### src/rtl/pcileech_tlp_pkg.sv
// Shared types and constants for the 128-byte TLP connector (66-bit dual-dword slots).
package pcileech_tlp_pkg;

  localparam int TLP128_NUM_QW = 18;
  localparam int TLP_QW_W      = 66;
  localparam int TLP_BIT_LAST  = 64;
  localparam int TLP_BIT_KEEP2 = 65;

  localparam logic [7:0] KEEP_FULL = 8'hFF;
  localparam logic [7:0] KEEP_HALF = 8'h0F;

  typedef enum logic [1:0] {IDLE, WAIT, SEND} tlp_tx_state_t;

  // Only the final beat of a TLP can carry a single dword.
  function automatic logic [7:0] tlp_keep(input logic last, input logic keep2);
    return (last && !keep2) ? KEEP_HALF : KEEP_FULL;
  endfunction

endpackage

### src/rtl/tlp128_axis_tx_stats.sv
// Packet and truncation counters for tlp128_axis_tx (present only with TLP128_AXIS_TX_STATS_EN).
module tlp128_axis_tx_stats (
  input  logic        clk,
  input  logic        rst,
  input  logic        last_hs_i,
  input  logic        trunc_hs_i,
  output logic [31:0] tlp_cnt_o,
  output logic [15:0] trunc_cnt_o
);

  logic [31:0] tlp_cnt_q, tlp_cnt_d;
  logic [15:0] trunc_cnt_q, trunc_cnt_d;

  always_comb begin
    tlp_cnt_d   = tlp_cnt_q + 32'(last_hs_i);
    trunc_cnt_d = trunc_cnt_q + 16'(trunc_hs_i);
  end

  always_ff @(posedge clk) begin
    if (rst) begin
      tlp_cnt_q   <= '0;
      trunc_cnt_q <= '0;
    end else begin
      tlp_cnt_q   <= tlp_cnt_d;
      trunc_cnt_q <= trunc_cnt_d;
    end
  end

  assign tlp_cnt_o   = tlp_cnt_q;
  assign trunc_cnt_o = trunc_cnt_q;

endmodule

### src/rtl/tlp128_axis_tx.sv
// Drains one packed 128-byte TLP into a 64-bit AXI-stream TX port, one slot per beat.
// Optional counters: define TLP128_AXIS_TX_STATS_EN.
module tlp128_axis_tx
  import pcileech_tlp_pkg::*;
#(
  parameter int NUM_QW   = TLP128_NUM_QW,
  parameter int QW_CNT_W = 5
) (
  input  logic                       clk,
  input  logic                       rst,
  input  logic [TLP_QW_W*NUM_QW-1:0] tlp_data,
  input  logic                       tlp_valid,
  input  logic                       tlp_has_data,
  output logic                       tlp_req_data,
  output logic [63:0]                tx_data,
  output logic [7:0]                 tx_keep,
  output logic                       tx_last,
  output logic                       tx_valid,
  input  logic                       tx_ready
`ifdef TLP128_AXIS_TX_STATS_EN
  ,
  output logic [31:0]                stat_tlp_cnt,
  output logic [15:0]                stat_trunc_cnt
`endif
);

  localparam logic [QW_CNT_W-1:0] LAST_IDX = QW_CNT_W'(NUM_QW - 1);

  tlp_tx_state_t               state_q, state_d;
  logic [QW_CNT_W-1:0]         idx_q, idx_d, nxt_idx;
  logic [TLP_QW_W*NUM_QW-1:0]  buf_q, buf_d;
  logic [TLP_QW_W-1:0]         nxt_slot;
  logic                        nxt_last;
  logic [63:0]                 data_q, data_d;
  logic [7:0]                  keep_q, keep_d;
  logic                        last_q, last_d;
  logic                        valid_q, valid_d;
  logic                        beat_hs;

  assign beat_hs = valid_q & tx_ready;

  // The output registers are preloaded with the slot that follows the current beat,
  // taken straight from tlp_data on capture so the first beat needs no extra cycle.
  always_comb begin
    nxt_idx  = (state_q == SEND && idx_q != LAST_IDX) ? idx_q + 1'b1 : '0;
    nxt_slot = (state_q == WAIT) ? tlp_data[TLP_QW_W-1:0]
                                 : buf_q[32'(nxt_idx) * TLP_QW_W +: TLP_QW_W];
    nxt_last = nxt_slot[TLP_BIT_LAST] | (nxt_idx == LAST_IDX);
  end

  always_comb begin
    state_d = state_q;
    idx_d   = idx_q;
    buf_d   = buf_q;
    data_d  = data_q;
    keep_d  = keep_q;
    last_d  = last_q;
    valid_d = valid_q;
    unique case (state_q)
      IDLE: if (tlp_has_data) state_d = WAIT;
      WAIT: begin
        if (tlp_valid) begin
          buf_d   = tlp_data;
          idx_d   = '0;
          valid_d = 1'b1;
          data_d  = nxt_slot[63:0];
          keep_d  = tlp_keep(nxt_last, nxt_slot[TLP_BIT_KEEP2]);
          last_d  = nxt_last;
          state_d = SEND;
        end
      end
      SEND: begin
        if (beat_hs) begin
          if (last_q) begin
            valid_d = 1'b0;
            data_d  = '0;
            keep_d  = '0;
            last_d  = 1'b0;
            state_d = IDLE;
          end else begin
            idx_d  = nxt_idx;
            data_d = nxt_slot[63:0];
            keep_d = tlp_keep(nxt_last, nxt_slot[TLP_BIT_KEEP2]);
            last_d = nxt_last;
          end
        end
      end
      default: state_d = IDLE;
    endcase
  end

  always_ff @(posedge clk) begin
    if (rst) begin
      state_q <= IDLE;
      idx_q   <= '0;
      buf_q   <= '0;
      data_q  <= '0;
      keep_q  <= '0;
      last_q  <= 1'b0;
      valid_q <= 1'b0;
    end else begin
      state_q <= state_d;
      idx_q   <= idx_d;
      buf_q   <= buf_d;
      data_q  <= data_d;
      keep_q  <= keep_d;
      last_q  <= last_d;
      valid_q <= valid_d;
    end
  end

  assign tlp_req_data = (state_q == IDLE) & tlp_has_data & ~rst;
  assign tx_data      = data_q;
  assign tx_keep      = keep_q;
  assign tx_last      = last_q;
  assign tx_valid     = valid_q;

`ifdef TLP128_AXIS_TX_STATS_EN
  logic last_hs, trunc_hs;

  assign last_hs  = beat_hs & last_q;
  assign trunc_hs = last_hs & (idx_q == LAST_IDX)
                  & ~buf_q[TLP_QW_W*(NUM_QW-1) + TLP_BIT_LAST];

  tlp128_axis_tx_stats u_stats (
    .clk         (clk),
    .rst         (rst),
    .last_hs_i   (last_hs),
    .trunc_hs_i  (trunc_hs),
    .tlp_cnt_o   (stat_tlp_cnt),
    .trunc_cnt_o (stat_trunc_cnt)
  );
`endif

endmodule

### config.mk
export PLATFORM = ihp-sg13g2
export DESIGN_NAME = tlp128_axis_tx
export DESIGN_NICKNAME = d
export VERILOG_FILES = /design/src/rtl/pcileech_tlp_pkg.sv /design/src/rtl/tlp128_axis_tx_stats.sv /design/src/rtl/tlp128_axis_tx.sv
export SDC_FILE = /design/constraint.sdc
export NUM_CORES = 2
export LEC_CHECK = 0
export BUFFER_PORTS_ARGS = -buffer_cell sg13g2_buf_2
export CORE_MARGIN = 20
export CORE_UTILIZATION = 57
export CTS_CLUSTER_DIAMETER = 150
export DETAILED_ROUTE_END_ITERATION = 10
export GPL_ROUTABILITY_DRIVEN = 0
export PLACE_DENSITY_LB_ADDON = 0.08
export SLEW_MARGIN = 10
export SYNTH_ARGS = -nofsm -noshare
export SYNTH_HDL_FRONTEND = slang
export SYNTH_SLANG_ARGS = --single-unit
### constraint.sdc
create_clock -name clk -period 1.5 [get_ports clk]
set_input_delay 0.3 -clock clk [delete_from_list [all_inputs] [get_ports clk]]
set_output_delay 0.3 -clock clk [all_outputs]
set_load 0.1 [all_outputs]
==> qor.yml <==
status:
  outcome: "finished with violations"
  violations: "max-fanout violations, negative setup slack"
floorplanning:
  initial_core_util_pct: 57.5
  io_pins: 1268
  die_h_um: 501
  taps: 0
  rows: 121
  die_w_um: 501
  dieArea_um2: 251000
  core_um2: 211000
cts:
  clockRootBuffer: "buf_16"
  clock_latency_ns: 0.43
  htreeDepth: 5
  cts_buffer_depth: 4
  cts_sinks: 1262
  path_clk_slew_ns: 0.03
  cts_tree: "done"
  cts_buffers: 207
setup_path:
  crit_top_cell: "buf_8"
  path_class: "reg -> reg"
  startpoint: "idx_q[1]"
  crit_family: "buffers and inverters"
  required_ns: 1.77
  crit_path_start_kind: "flip-flop"
  crit_end: "tx_data[49]"
  reg2regPathDepth: 13
  worstReg2RegEnd: "tx_data[49]"
  r2r_start: "idx_q[1]"
  arrival_ns: 2.11
  rrSetupSlack_ns: -0.33
  cp.depth: 13
  worst-path-buf-inv: 6
  crit_path_end_kind: "flip-flop"
  crit_fanout: 8
  crit_chain: "nand2_2, xnor2_1, buf_2, buf_16, buf_16, buf_8, buf_8, nand3_1, a21o_1, a22oi_1, buf_8, a221oi_1, o21ai_1"
  max_stage_delay_ns: 0.24
  critPathSlowestCell: "dfrbpq_2"
logic_synthesis:
  ys_seq_elements: 1262
  yosys_warnings: 1
  synthFlopType: "dfrbpq_1"
  syn_area_um2: 121000
  yosys.cell_types.count: 38
  synth_top_area_cell: "dfrbpq_1"
  synth_cells: 7940
  syn_area_per_cell_um2: 15.3
  synthTopCellsByArea: "dfrbpq_1, nand2_1, a21oi_1"
  yosysSeqAreaShare_pct: 51.0
  synth.top_cell.area_share_pct: 51.0
  synthTopCellsByCount: "nand2_1, a21oi_1, dfrbpq_1"
  synth.most_common_cell: "nand2_1"
power:
  p_per_area_nw_per_um2: 481
  p_leak_nw: 3580
  ir_drop_mv: 26.3
detailed_routing:
  vias: 85500
  vias_per_cell: 6.76
  totalWireLength_um: 529000
  metal2_length_um: 213000
  final_antenna_net_count: 0
  wl_per_cell_um: 41.8
  drtIter0Drc: 10900
  dr_wl_metal3_um: 219000
  first_pass_iters: 5
  top_layer: "Metal5"
  drc: 0
  routed-wl-metal4_um: 92000
finish:
  regArea_um2: 61800
  nFillCells: 6156
  fin_util_pct: 87.6
  stdcell_area_um2: 185000
  drive_gt1_share_pct: 22.6
  fin_nets: 13800
  final_cell_count_no_fill: 12600
  multi_input_area_um2: 51700
  area_delta_synth_final_pct: 52.3
sta:
  min_period_ns: 1.83
  fanout_violations: 1
  slew_headroom_pct: 81.1
  worst_pin_slew_ns: 0.474
  finalSetupViolCount: 127
  hold_viol_final: 0
  finalCritPeriodShare_pct: 122
  clock_skew_ns: 0.0147
  fmax_mhz: 545
  slew_viol_final: 0
  rsz0062_at_grt: "yes"
  final.setup.worst_slack_ns: -0.334
global_routing:
  grt_usage_pct: 24.8
  grt_pass1_wl_um: 687000
  grt_max_degree: 17
  antenna_found_initial: 60
  grt.overflow.total: 0
  grt_pass1_vias: 76900
min_path:
  hp-class: "in -> reg"
place:
  dp_hpwl_um: 364000
  place_area_um2: 151000
  placed_cells: 11300
  io_buffers: 1266
run:
  maxCapViolations: 0
## metrics by stage
step | worst slack (ns) | setup TNS, ns | power (W) | hold WS, ns
3_3_place_gp | -0.367 | -12.72 | 0.0540 | 0.281
3_5_place_dp | -0.513 | -36.23 | 0.0542 | 0.286
2_1_floorplan | 0.0274 | 0 | 0.0510 | 0.275
5_1_grt | -0.397 | -34.18 | 0.0897 | -0.0110
4_1_cts | -0.211 | -8.56 | 0.0863 | 0.0000765
6_report | -0.334 | -16.85 | 0.0887 | 0.0694
## cell usage in the layout, fill, tap and decap left out, drive strengths merged, types with 34 or more instances in the layout
master	n
tiehi	1262
inv	110
a22oi	124
o21ai	445
nand2b	318
dfrbpq	1262
dlygate4sd3	985
a21o	117
nor2	34
mux2	85
a21oi	1564
nand3	222
and3	54
a221oi	60
buf	3181
nand2	2700
## timing repair
action / in CTS / in global routing
pin swaps: 227 / 205
hold endpoints to repair: 961 / 24
hold buffers: 961 / 24
setup endpoints to repair: 129 / 902
gates resized for setup: 287 / 738
setup buffers: 83 / 56
## area by class of cell
class	instances	area share [%]
repair buffers	3957	28.0
clock inverters	1	0.00393
diodes	16	0.0472
tie cells	1262	4.96
multi-input cells	5827	28.0
clock buffers	209	5.14
flip-flops and latches	1262	33.5
inverters	109	0.321
## cell families (layout without fill, tap and decap cells)
kind of cell	after synthesis	count (layout)	synth area share [%]
simple gates	3425	3425	21.8
compound gates	2310	2310	18.3
flops	1262	1262	51.0
buf+inv	850	4276	7.45
mux	86	86	1.30
xor+xnor	6	6	0.0719
other cells	1	1278	0.00599
## how the worst min path moves through the flow
stage | depth (start not counted) | endpoint | from
after detailed placement | 2 | buf_q[1011] | buf_q[1011]
after CTS | 3 | buf_q[802] | tlp_data[802]
after global routing | 3 | buf_q[473] | tlp_data[473]
after floorplan | 2 | buf_q[1006] | buf_q[1006]
after global placement | 2 | buf_q[485] | buf_q[485]
final | 3 | buf_q[574] | tlp_data[574]
## power by group
part / switching, W / internal, W
clock: 0.0115 / 0.0203
sequential: 0.000542 / 0.0472
combinational: 0.00503 / 0.00423
## state kept, by name, indices dropped and copies added, names as in the netlist
signal and flops:
idx_q 5, tx_last 1, tx_keep 2, tx_valid 1
state_q 2, tx_data 64, buf_q 1187
## worst min-delay path: cells and delay by family
kind            cells  cell delay (ns)
compound gates      1             0.05
buf+inv             1             0.06
simple gates        1             0.04
## metal layers
| metal | track usage (%) | vias to the layer above |
|---|---|---|
| Metal1 | - | 35700 |
| Metal2 | 55.6 | 40300 |
| Metal3 | 37.9 | 9019 |
| Metal4 | 7.54 | 491 |
| Metal5 | 0.459 | - |
Note: power is estimated with default switching activity, not from simulation.
